==> src/rtl/cache_pkg.sv <==
// cache_pkg
//   Shared definitions for the cache/memory path: default line and beat
//   geometry, the burst-adaptor state encoding and the beat-index type.
package cache_pkg;

  localparam int DEF_LINE_W = 256;
  localparam int DEF_BEAT_W = 64;
  localparam int DEF_BEATS  = DEF_LINE_W / DEF_BEAT_W;
  localparam int DEF_ADDR_W = 32;
  localparam int BEAT_IDX_W = $clog2(DEF_BEATS);

  typedef logic [BEAT_IDX_W-1:0] beat_idx_t;

  typedef enum logic [1:0] {
    IDLE     = 2'd0,
    RD_BURST = 2'd1,
    WR_BURST = 2'd2,
    DONE     = 2'd3
  } burst_state_t;

endpackage

==> src/rtl/line_burst_adaptor.sv <==
// line_burst_adaptor
//   Answers the data cache's line-wide physical-memory port by running a
//   BEATS-long burst on the narrower main-memory bus, then returning a single
//   pmem_resp pulse once the whole line has moved.
//
//   state    | meaning
//   ---------+-----------------------------------------------------------
//   IDLE     | waiting for pmem_read / pmem_write (write has priority)
//   RD_BURST | collecting read beats into the line buffer
//   WR_BURST | presenting buffered write beats, one per burst_resp
//   DONE     | one-cycle pmem_resp; always returns to IDLE
//
// Ports
//   clk, rst_n                 clock, async active-low reset
//   pmem_read / pmem_write     line requests from cache (level, held to resp)
//   pmem_address               line address from cache
//   pmem_wdata256              line to write back
//   pmem_rdata256              line buffer, driven while pmem_resp=1
//   pmem_resp                  one-cycle completion pulse
//   burst_read / burst_write   memory-side requests
//   burst_address              latched, line-aligned address
//   burst_wdata                current write beat
//   burst_rdata, burst_resp    returned beat and per-beat handshake
module line_burst_adaptor
  import cache_pkg::*;
#(
  parameter int LINE_W = DEF_LINE_W,
  parameter int BEAT_W = DEF_BEAT_W,
  parameter int BEATS  = DEF_BEATS,
  parameter int ADDR_W = DEF_ADDR_W
) (
  input  logic              clk,
  input  logic              rst_n,
  input  logic              pmem_read,
  input  logic              pmem_write,
  input  logic [ADDR_W-1:0] pmem_address,
  input  logic [LINE_W-1:0] pmem_wdata256,
  output logic [LINE_W-1:0] pmem_rdata256,
  output logic              pmem_resp,
  output logic              burst_read,
  output logic              burst_write,
  output logic [ADDR_W-1:0] burst_address,
  output logic [BEAT_W-1:0] burst_wdata,
  input  logic [BEAT_W-1:0] burst_rdata,
  input  logic              burst_resp
);

  localparam int CNT_W = (BEATS > 1) ? $clog2(BEATS) : 1;
  localparam logic [CNT_W-1:0] LAST_BEAT = CNT_W'(BEATS - 1);
  // Byte-offset bits within a line; cleared when the address is latched.
  localparam logic [ADDR_W-1:0] LINE_OFFS_MASK = ADDR_W'((LINE_W / 8) - 1);

  burst_state_t      state;
  logic [CNT_W-1:0]  cnt;
  logic [LINE_W-1:0] line_buf;
  logic [ADDR_W-1:0] addr_q;

  always_ff @(posedge clk or negedge rst_n) begin
    if (!rst_n) begin
      state    <= IDLE;
      cnt      <= '0;
      line_buf <= '0;
      addr_q   <= '0;
    end else begin
      case (state)
        IDLE: begin
          if (pmem_write) begin
            line_buf <= pmem_wdata256;
            addr_q   <= pmem_address & ~LINE_OFFS_MASK;
            cnt      <= '0;
            state    <= WR_BURST;
          end else if (pmem_read) begin
            addr_q   <= pmem_address & ~LINE_OFFS_MASK;
            cnt      <= '0;
            state    <= RD_BURST;
          end
        end
        RD_BURST: begin
          if (burst_resp) begin
            line_buf[BEAT_W*cnt +: BEAT_W] <= burst_rdata;
            if (cnt == LAST_BEAT) begin
              cnt   <= '0;
              state <= DONE;
            end else begin
              cnt <= cnt + 1'b1;
            end
          end
        end
        WR_BURST: begin
          if (burst_resp) begin
            if (cnt == LAST_BEAT) begin
              cnt   <= '0;
              state <= DONE;
            end else begin
              cnt <= cnt + 1'b1;
            end
          end
        end
        DONE: begin
          // The cache drops its request during this cycle, so IDLE never
          // resamples a request that has already been served.
          state <= IDLE;
        end
        default: state <= IDLE;
      endcase
    end
  end

  // All memory/cache-facing outputs come straight from registers; nothing
  // on the pmem_* inputs reaches burst_* combinationally.
  assign burst_read    = (state == RD_BURST);
  assign burst_write   = (state == WR_BURST);
  assign pmem_resp     = (state == DONE);
  assign burst_address = addr_q;
  assign burst_wdata   = burst_write ? line_buf[BEAT_W*cnt +: BEAT_W] : '0;
  assign pmem_rdata256 = pmem_resp ? line_buf : '0;

endmodule

==> config.mk <==
export PLATFORM = ihp-sg13g2
export DESIGN_NAME = line_burst_adaptor
export DESIGN_NICKNAME = d
export VERILOG_FILES = /design/src/rtl/cache_pkg.sv /design/src/rtl/line_burst_adaptor.sv
export SDC_FILE = /design/constraint.sdc
export NUM_CORES = 1
export LEC_CHECK = 0
export CORE_ASPECT_RATIO = 2
export CORE_MARGIN = 20
export CORE_UTILIZATION = 55
export DETAILED_ROUTE_END_ITERATION = 6
export DONT_BUFFER_PORTS = 1
export PLACE_DENSITY = 0.69
export SYNTH_ARGS = -nofsm -noshare
export SYNTH_HDL_FRONTEND = slang
export SYNTH_SLANG_ARGS = --single-unit
==> constraint.sdc <==
create_clock -name clk -period 1.19 [get_ports clk]
set_input_delay 0.0595 -clock clk [delete_from_list [all_inputs] [get_ports clk]]
set_output_delay 0.0595 -clock clk [all_outputs]
set_load 0.02 [all_outputs]
; Word level (Yosys, flattened, before mapping)
; Cells that the tools add are included.
[op_classes]
add_sub_neg = 2
n_eq_ne = 9
shift = 3
n_mux = 18
n_reduce_logical = 9
[op_table]
columns = cell, count
row1 = two-way mux 256 bit, 3
row2 = one-hot mux 256 bit (2 select lines), 1
row3 = bitwise mux 256 bit, 1
row4 = variable shift 64 x 34 -> 256 bit (first input constant), 1
row5 = indexed part select 256 x 9 -> 64 bit, 1
row6 = indexed part select 64 x 34 -> 256 bit, 1
row7 = two-way mux 32 bit, 2
row8 = two-way mux 64 bit, 1
row9 = negation 8 -> 34 bit, 1
row10 = two-way mux 2 bit, 8
row11 = AND reduction 3 bit, 3
row12 = == test 2 bit (second input constant), 3
row13 = != test 2 x 1 -> 1 bit (second input constant), 3
row14 = one-hot mux 2 bit (3 select lines), 1
row15 = nonzero test 2 bit, 3
row16 = one-hot mux 2 bit (2 select lines), 1
row17 = != test 3 bit (second input constant), 1
row18 = adder 2 x 1 -> 2 bit (second input constant), 1
row19 = == test 2 x 1 -> 1 bit (second input constant), 1
row20 = logical NOT 2 bit, 1
row21 = != test 2 bit (second input constant), 1
row22 = AND reduction 2 bit, 1
row23 = OR reduction 2 bit, 1
[totals]
regBits = 292
out_inout_bits = 355
elab_cells = 45

; Depth between registers and ports, before layout
; Gate-level depths: netlist of the first run.
[logic_depth]
ltp_word = 5
mapped_depth = 9
mapped_depth_nobuf = 5

; Least setup slack after synthesis of the first run
; No wires, ideal clock.
[synth_path]
path_type = reg-to-reg
from = register state[1]
to = register line_buf[100]
setup_ns = 0.118
arrival_ns = 0.961
t_required_ns = 1.072
setup_slack_ns = 0.111
path_stages_with_launch = 10
path_buffers = 4
synth_period_minus_slack_ns = 1.079
cell_sequence = dfrbpq_1 -> buf_8 -> nand2b_2 -> buf_8 -> inv_8 -> nand3_1 -> buf_8 -> buf_16 -> o21ai_1 -> mux2_1
[synth_via]
elab_chain_cells = 3
word_cells_on_any_way = 7
[synth_lines]
columns = item, line_no
row1 = "start, declared", line_burst_adaptor.sv:53  ; burst_state_t state;
row2 = "start signal, assigned", line_burst_adaptor.sv:60  ; state <= IDLE;
row3 = "start signal, assigned", line_burst_adaptor.sv:71  ; state <= WR_BURST;
row4 = "start signal, assigned", line_burst_adaptor.sv:75  ; state <= RD_BURST;
row5 = == test 2 x 1 -> 1 bit *, n/a
row6 = via burst_read, line_burst_adaptor.sv:40  ; output logic burst_read,
row7 = != test 2 x 1 -> 1 bit (no line) or nonzero test 2 bit (tied branches), n/a
row8 = AND reduction 3 bit (no line), n/a
row9 = "end signal, assigned", line_burst_adaptor.sv:68  ; line_buf <= pmem_wdata256;
row10 = "end signal, assigned by index", line_burst_adaptor.sv:80  ; line_buf[BEAT_W*cnt +: BEAT_W] <= burst_rdata;
row11 = "end, declared", line_burst_adaptor.sv:55  ; logic [LINE_W-1:0] line_buf;
; Mark *: on every way through the listed nets, which the timed path passes. The rest lies on a longest branch.
; A chain may end at the register's enable or synchronous reset.

; Worst setup path in the final report of the first run
[layout_path]
from = register state[1]
to = register line_buf[108]
[layout_via]
elab_chain_cells = 3
word_cells_on_any_way = 7
[layout_lines]
columns = item, line_no
row1 = == test 2 x 1 -> 1 bit or logical NOT 2 bit (tied branches), line_burst_adaptor.sv:65  ; case (state)
row2 = "!= test 2 x 1 -> 1 bit (no line), or another cell as far along", n/a
row3 = AND reduction 3 bit (no line), n/a
; Several ways; a longest one is shown, not always the timed one.

==> flow_summary.json, run 1 <==
{
  "drt-pass1-iter-count": 5,
  "floorplan.core_area_um2": 55900,
  "power.internal_mw": 38.8,
  "worst_ep_arrival_time_ns": 1.44,
  "whs_ns": -0.0766,
  "power_density_nw_per_um2": 1260,
  "clock_power_share": 0.164,
  "fillers": 1589,
  "synth-seq-area-share": 0.451,
  "wirelength_um": 118000,
  "syn_area_um2": 31200,
  "globalplace.congestion": 0.651,
  "fin_worst_skew_ns": 0.00567,
  "initial_antenna_violation_count": 0,
  "global_route_wire_length_before_repair_um": 146000,
  "via_count_of_the_first_global_routing_pass": 16200,
  "timing.final.crit_period_ns": 1.29,
  "synthFlopType": "sg13g2_dfrbpq_1",
  "route.vias.total": 18200,
  "die_w_um": 208,
  "critical_path.max_fanout": 8,
  "max-vdd-ir-drop_mv": 16.8,
  "clk_pin_slew_ns": 0.03,
  "htree_levels": 3,
  "fin_setup_tns_ns": -2.70,
  "report.final.hold_viol_count": 44,
  "netSwitchingFraction": 0.308,
  "netSwitchingPower_mw": 17.3,
  "worstHoldPathType": "primary input to asynchronous set/reset pin",
  "synth.yosys.warnings": 1,
  "yosys-top-cells-count": "sg13g2_and2_1, sg13g2_dfrbpq_1, sg13g2_mux2_1, sg13g2_nand2_1, sg13g2_o21ai_1",
  "hpwl_um": 70900,
  "total_power_after_layout_mw": 56.1,
  "grt.total_usage": 0.170,
  "cpMaxStageDelayCell": "sg13g2_dfrbpq_2",
  "post_synth_inst_count": 1730,
  "power.combinational.fraction": 0.423,
  "cp_num_buf_inv": 6,
  "final_min_period_over_clock_period": 1.08,
  "synth.largest_area_cell": "sg13g2_dfrbpq_1",
  "portBuffers": 0,
  "cts.root.buffer_cell": "sg13g2_buf_16",
  "relSlewSlack": 0.853,
  "area.growth.synth_to_final_pct": 42.8,
  "cts_tree": "built",
  "die-area_um2": 78500,
  "fp.dieH_um": 377,
  "slew_violations": 0,
  "clockBufferDepth": 3,
  "outcome": "complete, but fails checks",
  "timing.setup.critical_path_class": "flip-flop to flip-flop",
  "slowest_delay_ns": 0.19,
  "path_delay_family": "buffers and inverters",
  "maxClockFrequency_mhz": 775,
  "avgRoutedWirePerCell_um": 52.2,
  "synth_most_common_cell": "sg13g2_and2_1",
  "fanout_violations": 0,
  "ant_nets": 0,
  "syn-mean-instance-area_um2": 18.0,
  "detail_route.iter0.violations": 2241,
  "io_pins": 712,
  "clock_sink_count": 287,
  "pin_count_of_the_biggest_net_entering_global_routing": 288,
  "drive_above_1_share": 0.285,
  "post-route-worst-setup-slack_ns": -0.100,
  "synth_largest_type_area_fraction": 0.451,
  "synth-seq-cells": 287,
  "via_per_inst": 8.02,
  "initial_core_util": 0.558,
  "measured_slew_at_the_worst_slew_check_pin_ns": 0.367,
  "part_of_the_power_in_registers": 0.413,
  "n_tap_cell": 0,
  "n_antenna_cell": 0,
  "cp_cell_sequence": "nand2b_2, buf_4, buf_8, buf_16, buf_8, buf_8, buf_8, nand2_1, o21ai_1, mux2_1",
  "report.final.setup_viol": 131,
  "drc_errors": 0,
  "rsz0062_at_grt": "true",
  "timing.critical_path.mode_cell": "sg13g2_buf_8",
  "power.static_leakage_nw": 1360,
  "startpoint_kind_of_the_worst_setup_timing_path": "flip-flop",
  "failed_checks": "hold timing, setup timing",
  "critical_path.endpoint_type": "flip-flop",
  "netlist-cell-type-count": 29,
  "critical_path_required_ns": 1.34,
  "tritoncts.num_buffers": 45,
  "fp-row-count": 88,
  "finish.utilization": 0.797,
  "nNetsFinal": 2624,
  "worstSkewPairLatency_ns": 0.27,
  "yosys-top-cells-area": "sg13g2_dfrbpq_1, sg13g2_mux2_1, sg13g2_and2_1",
  "grt.overflow.total": 0,
  "cap_viol_max_count": 0
}
## power groups by stage
stage | Clock [mW] | Combinational [mW] | Sequential [mW]
final | 9.17 | 23.7 | 23.2
after CTS | 9.00 | 19.9 | 22.6
after detailed placement | 0 | 16.7 | 22.6
after global routing | 9.43 | 24.5 | 23.5
after global placement | 0 | 16.4 | 22.5
after floorplan | 0 | 13.0 | 21.4
## registers in the layout, indices dropped and copies added, names as in the netlist
register / count
line_buf: 256
burst_address: 27
cnt: 2
state: 2
## final cells by class
cell class	instances	area (um2)	share of cell area
flip-flops and latches	287	14100	0.316
repair buffers	644	12600	0.283
multi-input cells	1214	15200	0.341
clock inverters	1	5.44	0.000122
tie cells	5	36.3	0.000815
inverters	70	406	0.00913
clock buffers	49	2220	0.0499
## cells in the final DEF (no fill, tap or decap), types with 2 or more instances in the layout
| cell | n |
|---|---|
| sg13g2_inv_1 | 67 |
| sg13g2_nand2_2 | 15 |
| sg13g2_nand2b_2 | 3 |
| sg13g2_buf_1 | 81 |
| sg13g2_and2_1 | 25 |
| sg13g2_mux2_1 | 219 |
| sg13g2_o21ai_1 | 195 |
| sg13g2_inv_4 | 2 |
| sg13g2_mux4_1 | 64 |
| sg13g2_a22oi_1 | 64 |
| sg13g2_nand2_1 | 181 |
| sg13g2_nand4_1 | 4 |
| sg13g2_dfrbpq_2 | 4 |
| sg13g2_nor2_1 | 67 |
| sg13g2_nand3_1 | 3 |
| sg13g2_tielo | 5 |
| sg13g2_buf_8 | 123 |
| sg13g2_a21oi_2 | 10 |
| sg13g2_buf_2 | 34 |
| sg13g2_buf_16 | 125 |
| sg13g2_buf_4 | 28 |
| sg13g2_a21oi_1 | 60 |
| sg13g2_dlygate4sd3_1 | 302 |
| sg13g2_and2_2 | 297 |
| sg13g2_dfrbpq_1 | 283 |
| sg13g2_a221oi_1 | 2 |
## cells by family after synthesis
logic type,share of synthesized area
and+or+nand+nor,0.160
AOI/OAI and AO/OA,0.101
DFF,0.451
muxes,0.206
buffers and inverters,0.0816
xor gates and xnor gates,0.000466
other,0.000233
## layer usage
metal | wire length (um) | track usage
Metal2 | 51700 | 0.404
Metal3 | 52000 | 0.271
Metal4 | 14000 | 0.0164
Metal5 | 736 | 0.000907
## worst register-to-register path, stage by stage (launching register included)
cell,delay (ns)
sg13g2_dfrbpq_2,0.19
sg13g2_nand2b_2,0.13
sg13g2_buf_4,0.10
sg13g2_buf_8,0.09
sg13g2_buf_16,0.09
sg13g2_buf_8,0.07
sg13g2_buf_8,0.08
sg13g2_buf_8,0.08
sg13g2_nand2_1,0.07
sg13g2_o21ai_1,0.12
sg13g2_mux2_1,0.15
## through the flow
stage          cells  hold WS [ns]  worst slack [ns]  instance area, um2
6_report        2270       -0.0766            -0.100               44500
5_1_grt         2270       -0.0375            -0.139               44500
4_1_cts         2218     0.0000869           -0.0630               41800
3_5_place_dp    1857         0.180            -0.181               32500
3_3_place_gp    1855         0.187           -0.0965               32500
2_1_floorplan   1734         0.157             0.111               31200
## repair_timing
| action | CTS | global route |
|---|---|---|
| cloned | 0 | 0 |
| pin swaps | 53 | 99 |
| setup endpoints to repair | 495 | 541 |
| setup buffers | 15 | 48 |
| gates resized for setup | 490 | 213 |
| hold buffers | 297 | 5 |
| hold endpoints to repair | 236 | 5 |
## worst paths after layout
kind                                           start                        end  slack, ns  cells after the start
min reg2reg                line_buf[252]$_DFFE_PN0P_  line_buf[252]$_DFFE_PN0P_       0.32                      2
max                             state[1]$_DFFE_PN0P_  line_buf[108]$_DFFE_PN0P_      -0.10                     10
min                                            rst_n  line_buf[103]$_DFFE_PN0P_      -0.08                      0
min in group clk                           pmem_read         cnt[0]$_DFFE_PN0P_       0.03                      3
max reg2reg                     state[1]$_DFFE_PN0P_  line_buf[108]$_DFFE_PN0P_      -0.10                     10
max in group asynchronous                      rst_n  line_buf[201]$_DFFE_PN0P_       0.98                      0
No activity file was read; power rests on OpenSTA's default activity.
==> run 2, diff against run 1 <==
--- a/config.mk
+++ b/config.mk
@@ -5,12 +5,14 @@
 export SDC_FILE = /design/constraint.sdc
 export NUM_CORES = 1
 export LEC_CHECK = 0
+export CELL_PAD_IN_SITES_DETAIL_PLACEMENT = 1
+export CELL_PAD_IN_SITES_GLOBAL_PLACEMENT = 1
 export CORE_ASPECT_RATIO = 2
 export CORE_MARGIN = 20
-export CORE_UTILIZATION = 55
+export CORE_UTILIZATION = 49
 export DETAILED_ROUTE_END_ITERATION = 6
 export DONT_BUFFER_PORTS = 1
-export PLACE_DENSITY = 0.69
+export PLACE_DENSITY = 0.78
 export SYNTH_ARGS = -nofsm -noshare
 export SYNTH_HDL_FRONTEND = slang
 export SYNTH_SLANG_ARGS = --single-unit
==> run 2 against run 1 <==
The run still ends with hold timing, setup timing unresolved. Die area rose by 10%. Combinational power rose by 7%. Utilization shrank 5.3 points. Clock-buffer cell count stayed put. Critical path type unchanged. Largest cell class unchanged. Largest power group unchanged.
==> flow_summary.json, run 2 (same netlist as run 1, synthesis figures left out) <==
{
  "critical_path_required_ns": 1.33,
  "power.static_leakage_nw": 1320,
  "outcome": "complete, but fails checks",
  "timing.critical_path.mode_cell": "sg13g2_buf_8",
  "clockBufferDepth": 3,
  "fin_setup_tns_ns": -60.49,
  "max-vdd-ir-drop_mv": 37.5,
  "post-route-worst-setup-slack_ns": -0.322,
  "count_of_cells_along_the_worst_register_to_register_path": 12,
  "drt-pass1-iter-count": 5,
  "failed_checks": "hold timing, setup timing",
  "worstSkewPairLatency_ns": 0.28,
  "cpMaxStageDelayCell": "sg13g2_dfrbpq_2",
  "timing.final.crit_period_ns": 1.51,
  "via_per_inst": 8.16,
  "detail_route.iter0.violations": 2402,
  "nNetsFinal": 2765,
  "tritoncts.num_buffers": 45,
  "report.final.setup_viol": 560,
  "whs_ns": -0.0593,
  "hpwl_um": 75900,
  "clock_sink_count": 287,
  "slowest_delay_ns": 0.22,
  "clk_pin_slew_ns": 0.03,
  "portBuffers": 0,
  "critical_path.max_fanout": 7,
  "die_w_um": 218,
  "cap_viol_max_count": 0,
  "pin_count_of_the_biggest_net_entering_global_routing": 287,
  "measured_slew_at_the_worst_slew_check_pin_ns": 0.547,
  "fp-row-count": 93,
  "relSlewSlack": 0.782,
  "grt.overflow.total": 0,
  "top_register_by_number_of_flip_flops": "line_buf",
  "startpoint_kind_of_the_worst_setup_timing_path": "flip-flop",
  "via_count_of_the_first_global_routing_pass": 18100,
  "n_tap_cell": 0,
  "die-area_um2": 86600,
  "fillers": 3267,
  "area.growth.synth_to_final_pct": 49.4,
  "rsz0062_at_grt": "true",
  "cp_cell_sequence": "buf_1, nand2b_2, buf_8, inv_8, buf_8, nand2_2, buf_8, buf_16, buf_16, buf_1, o21ai_1, mux2_1",
  "critical_path.endpoint_type": "flip-flop",
  "cts_tree": "built",
  "layout.cells.most_common_list": "sg13g2_dlygate4sd3_1, sg13g2_and2_2, sg13g2_dfrbpq_1",
  "total_power_after_layout_mw": 58.4,
  "cts.root.buffer_cell": "sg13g2_buf_16",
  "largest_register_ff_count": 256,
  "grt.total_usage": 0.188,
  "n_antenna_cell": 0,
  "r2r_setup_slack_ns": -0.32,
  "floorplan.core_area_um2": 62600,
  "timing.setup.critical_path_class": "flip-flop to flip-flop",
  "power_density_nw_per_um2": 1260,
  "regToRegEndpoint": "line_buf[61]$_DFFE_PN0P_",
  "fp.dieH_um": 397,
  "wirelength_um": 146000,
  "rr_startpoint": "state[0]$_DFFE_PN0P_",
  "io_pins": 712,
  "global_route_wire_length_before_repair_um": 177000,
  "report.final.hold_viol_count": 11,
  "route.vias.total": 19700,
  "fanout_violations": 0,
  "final_min_period_over_clock_period": 1.27,
  "slew_violations": 0,
  "worst_ep_arrival_time_ns": 1.66,
  "initial_core_util": 0.498,
  "drive_above_1_share": 0.288,
  "htree_levels": 3,
  "layout_commonest_cell": "sg13g2_dlygate4sd3_1",
  "worstHoldPathType": "primary input to asynchronous set/reset pin",
  "globalplace.congestion": 0.660,
  "fin_worst_skew_ns": 0.0144,
  "drc_errors": 0,
  "maxClockFrequency_mhz": 661,
  "initial_antenna_violation_count": 1,
  "ant_nets": 0,
  "avgRoutedWirePerCell_um": 60.4
}
## run 2: cell count changes in the layout (fill, tap and decap cells not counted), sizes merged
cell / previous run / this run
buf: 391 / 493
dlygate4sd3: 302 / 341
## run 2: repair_timing
action | CTS | global route
hold buffers | 338 | 3
gates resized for setup | 488 | 201
cloned | 0 | 0
endpoints found under the setup margin | 544 | 599
pin swaps | 47 | 57
endpoints found under the hold margin | 276 | 3
setup buffers | 58 | 81
## run 2: metal layers
metal,wire length (um),GRT usage
Metal3,61200,0.286
Metal2,67800,0.464
Metal4,16400,0.0222
Metal5,352,0
## run 2: report_power, final
part,total (mW),internal [mW],switching (mW)
registers,23.6,19.6,3.97
logic,25.4,13.5,11.9
clock network,9.38,6.00,3.38
total,58.4,39.1,19.3
## run 2: worst max-delay path: cells and delay by family (launching register included)
| kind | cells | cell delay, ns |
|---|---|---|
| AO/OA/AOI/OAI | 1 | 0.18 |
| buffers and inverters | 8 | 0.64 |
| flip-flops | 1 | 0.22 |
| multiplexers | 1 | 0.16 |
| AND/OR/NAND/NOR | 2 | 0.16 |
## run 2: metrics by stage
| stage | std cells | hold WS, ns | setup slack (ns) | util | area, um2 |
|---|---|---|---|---|---|
| 2_1_floorplan | 1734 | 0.157 | 0.111 | - | 31200 |
| 3_3_place_gp | 1890 | 0.189 | -0.190 | 0.533 | 33300 |
| 3_5_place_dp | 1890 | 0.192 | -0.242 | 0.533 | 33300 |
| 4_1_cts | 2335 | -0.0798 | -0.131 | 0.702 | 44000 |
| 5_1_grt | 2411 | 0.00932 | -0.347 | 0.744 | 46600 |
| 6_report | 2411 | -0.0593 | -0.322 | 0.744 | 46600 |
## run 2: area by class of cell
cell class	instances	area (um2)	share of cell area
clock inverter	1	5.44	0.000117
tie	5	36.3	0.000780
timing repair buffer	785	14600	0.313
clock buffer	49	2220	0.0477
multi-input combinational	1214	15200	0.328
sequential	287	14100	0.302
inverter	70	405	0.00869
## run 2: how the worst max path moves through the flow
| stage | startpoint | end | slack (ns) | cells past startpoint |
|---|---|---|---|---|
| floorplan | state[1]$_DFFE_PN0P_ | line_buf[100]$_DFFE_PN0P_ | 0.11 | 9 |
| global placement | state[0]$_DFFE_PN0P_ | line_buf[23]$_DFFE_PN0P_ | -0.19 | 6 |
| finish | state[0]$_DFFE_PN0P_ | line_buf[61]$_DFFE_PN0P_ | -0.32 | 12 |
| CTS | state[0]$_DFFE_PN0P_ | state[0]$_DFFE_PN0P_ | -0.13 | 17 |
| detailed placement | state[0]$_DFFE_PN0P_ | line_buf[1]$_DFFE_PN0P_ | -0.24 | 6 |
| global route | state[0]$_DFFE_PN0P_ | line_buf[59]$_DFFE_PN0P_ | -0.35 | 11 |
==> run 3, diff against run 2 <==
--- a/config.mk
+++ b/config.mk
@@ -13,6 +13,7 @@
 export DETAILED_ROUTE_END_ITERATION = 6
 export DONT_BUFFER_PORTS = 1
 export PLACE_DENSITY = 0.78
+export SETUP_SLACK_MARGIN = 0.5
 export SYNTH_ARGS = -nofsm -noshare
 export SYNTH_HDL_FRONTEND = slang
 export SYNTH_SLANG_ARGS = --single-unit
==> constraint.sdc (replaced) <==
create_clock -name clk -period 1.55 [get_ports clk]
set_input_delay 0.0775 -clock clk [delete_from_list [all_inputs] [get_ports clk]]
set_output_delay 0.0775 -clock clk [all_outputs]
set_load 0.02 [all_outputs]
==> run 3 against run 2 <==
The run ends with hold timing unresolved. Die area did not move. Fmax grew 7.1%. Routed wire length is 8.0% lower. Total power fell by 24%. Non-clock buffer count decreased by 153. Cell area fell by 3.8%. Register-to-register slack improved by 0.46 ns. Final cell count fell by 6.3%. Critical path type unchanged.
==> flow_summary.json, run 3 (same netlist as run 1, synthesis figures left out) <==
{
  "post-route-cell-area_um2": 44800,
  "fin_setup_tns_ns": 0,
  "max-vdd-ir-drop_mv": 13.2,
  "drc_errors": 0,
  "grt.total_usage": 0.168,
  "cap_viol_max_count": 0,
  "slew_violations": 0,
  "initial_core_util": 0.498,
  "fin_worst_skew_ns": 0.0157,
  "path_delay_family": "buffers and inverters",
  "fp.dieH_um": 397,
  "detail_route.iter0.violations": 2056,
  "timing.setup.critical_path_class": "flip-flop to flip-flop",
  "power.static_leakage_nw": 1430,
  "final_min_period_over_clock_period": 0.911,
  "floorplan.core_area_um2": 62600,
  "rsz0062_at_grt": "true",
  "ant_nets": 0,
  "hpwl_um": 75100,
  "cts_tree": "built",
  "worst_ep_arrival_time_ns": 1.55,
  "layout_commonest_cell": "sg13g2_and2_2",
  "drive_above_1_share": 0.317,
  "dpl-instance-area_um2": 31600,
  "outcome": "complete, but fails checks",
  "top_register_by_number_of_flip_flops": "line_buf",
  "power_density_nw_per_um2": 991,
  "htree_levels": 3,
  "cpMaxStageDelayCell": "sg13g2_dfrbpq_2",
  "cp_cell_sequence": "buf_1, buf_2, nor2b_2, buf_1, nand2_2, buf_8, buf_8, o21ai_1, mux2_1",
  "instances_no_fill": 2258,
  "cts.root.buffer_cell": "sg13g2_buf_16",
  "report.final.setup_viol": 0,
  "wirelength_um": 134000,
  "tritoncts.num_buffers": 45,
  "cp_num_buf_inv": 5,
  "measured_slew_at_the_worst_slew_check_pin_ns": 0.627,
  "pin_count_of_the_biggest_net_entering_global_routing": 287,
  "n_tap_cell": 0,
  "die-area_um2": 86600,
  "worstHoldPathType": "primary input to asynchronous set/reset pin",
  "maxClockFrequency_mhz": 708,
  "io_pins": 712,
  "report.final.hold_viol_count": 5,
  "critical_path_required_ns": 1.69,
  "timing.final.crit_period_ns": 1.41,
  "portBuffers": 0,
  "slowest_delay_ns": 0.23,
  "via_count_of_the_first_global_routing_pass": 16700,
  "whs_ns": -0.0519,
  "initial_antenna_violation_count": 0,
  "grt.overflow.total": 0,
  "largest_register_ff_count": 256,
  "drt-pass1-iter-count": 5,
  "worstSkewPairLatency_ns": 0.28,
  "avgRoutedWirePerCell_um": 59.4,
  "fp-row-count": 93,
  "area.growth.synth_to_final_pct": 43.7,
  "startpoint_kind_of_the_worst_setup_timing_path": "flip-flop",
  "total_power_after_layout_mw": 44.4,
  "placed_cells_incl_taps": 1834,
  "n_antenna_cell": 0,
  "layout.cells.most_common_list": "sg13g2_and2_2, sg13g2_dfrbpq_1, sg13g2_dlygate4sd3_1",
  "die_w_um": 218,
  "clock_sink_count": 287,
  "fanout_violations": 0,
  "critical_path.max_fanout": 8,
  "global_route_wire_length_before_repair_um": 159000,
  "critical_path.endpoint_type": "flip-flop",
  "nNetsFinal": 2612,
  "route.vias.total": 18500,
  "clockBufferDepth": 3,
  "globalplace.congestion": 0.665,
  "failed_checks": "hold timing",
  "relSlewSlack": 0.750,
  "via_per_inst": 8.18,
  "clk_pin_slew_ns": 0.03
}
## run 3: changes by cell type in the layout (fill, tap and decap cells not counted), moves of 9 or more
cell and delta:
sg13g2_buf_16 +9, sg13g2_and2_1 -14, sg13g2_and2_2 +14, sg13g2_buf_1 -58
sg13g2_dlygate4sd3_1 -95, sg13g2_buf_8 -14
## run 3: metal layers
metal	up-vias	routed length, um	global-route usage	share of wire
Metal2	9636	62400	0.410	0.47
Metal3	1508	58200	0.263	0.43
Metal1	7279	-	-	-
Metal5	-	351	0.000320	0.0026
Metal4	50	13000	0.0161	0.097
## run 3: final timing paths
check	startpoint	to	slack, ns	depth (start not counted)
min in group clk	pmem_wdata256[55]	line_buf[55]$_DFFE_PN0P_	0.03	3
max in group asynchronous	rst_n	line_buf[49]$_DFFE_PN0P_	1.14	0
worst min register to register	line_buf[209]$_DFFE_PN0P_	line_buf[209]$_DFFE_PN0P_	0.34	2
worst max register to register	cnt[0]$_DFFE_PN0P_	line_buf[177]$_DFFE_PN0P_	0.14	9
worst min-delay path	rst_n	line_buf[149]$_DFFE_PN0P_	-0.05	0
worst max-delay path	cnt[0]$_DFFE_PN0P_	line_buf[177]$_DFFE_PN0P_	0.14	9
## run 3: cell type report
cell class / instances / area, um2
Sequential cell: 287 / 14100
Multi-Input combinational cell: 1214 / 15300
Clock inverter: 1 / 5.44
Timing Repair Buffer: 632 / 12800
Inverter: 70 / 406
Tie cell: 5 / 36.3
Fill cell: 3233 / 17800
Clock buffer: 49 / 2220
## run 3: metrics by stage
step                      utilization  worst slack [ns]
after global routing            0.715            0.0718
final                           0.715             0.138
after detailed placement        0.505            0.0777
after CTS                       0.639             0.218
after floorplan                     -             0.484
after global placement          0.505             0.140
## run 3: report_power, final
| part | internal [mW] | switching (mW) |
|---|---|---|
| Sequential | 15.1 | 2.92 |
| Clock | 4.61 | 2.57 |
| Combinational | 10.4 | 8.81 |
## run 3: timing repair
item,in CTS,in global routing
gates resized for setup,423,540
setup buffers,22,106
gates cloned,0,0
hold buffers,239,7
endpoints found under the hold margin,191,7
setup endpoints to repair,609,609
pin swaps,39,115
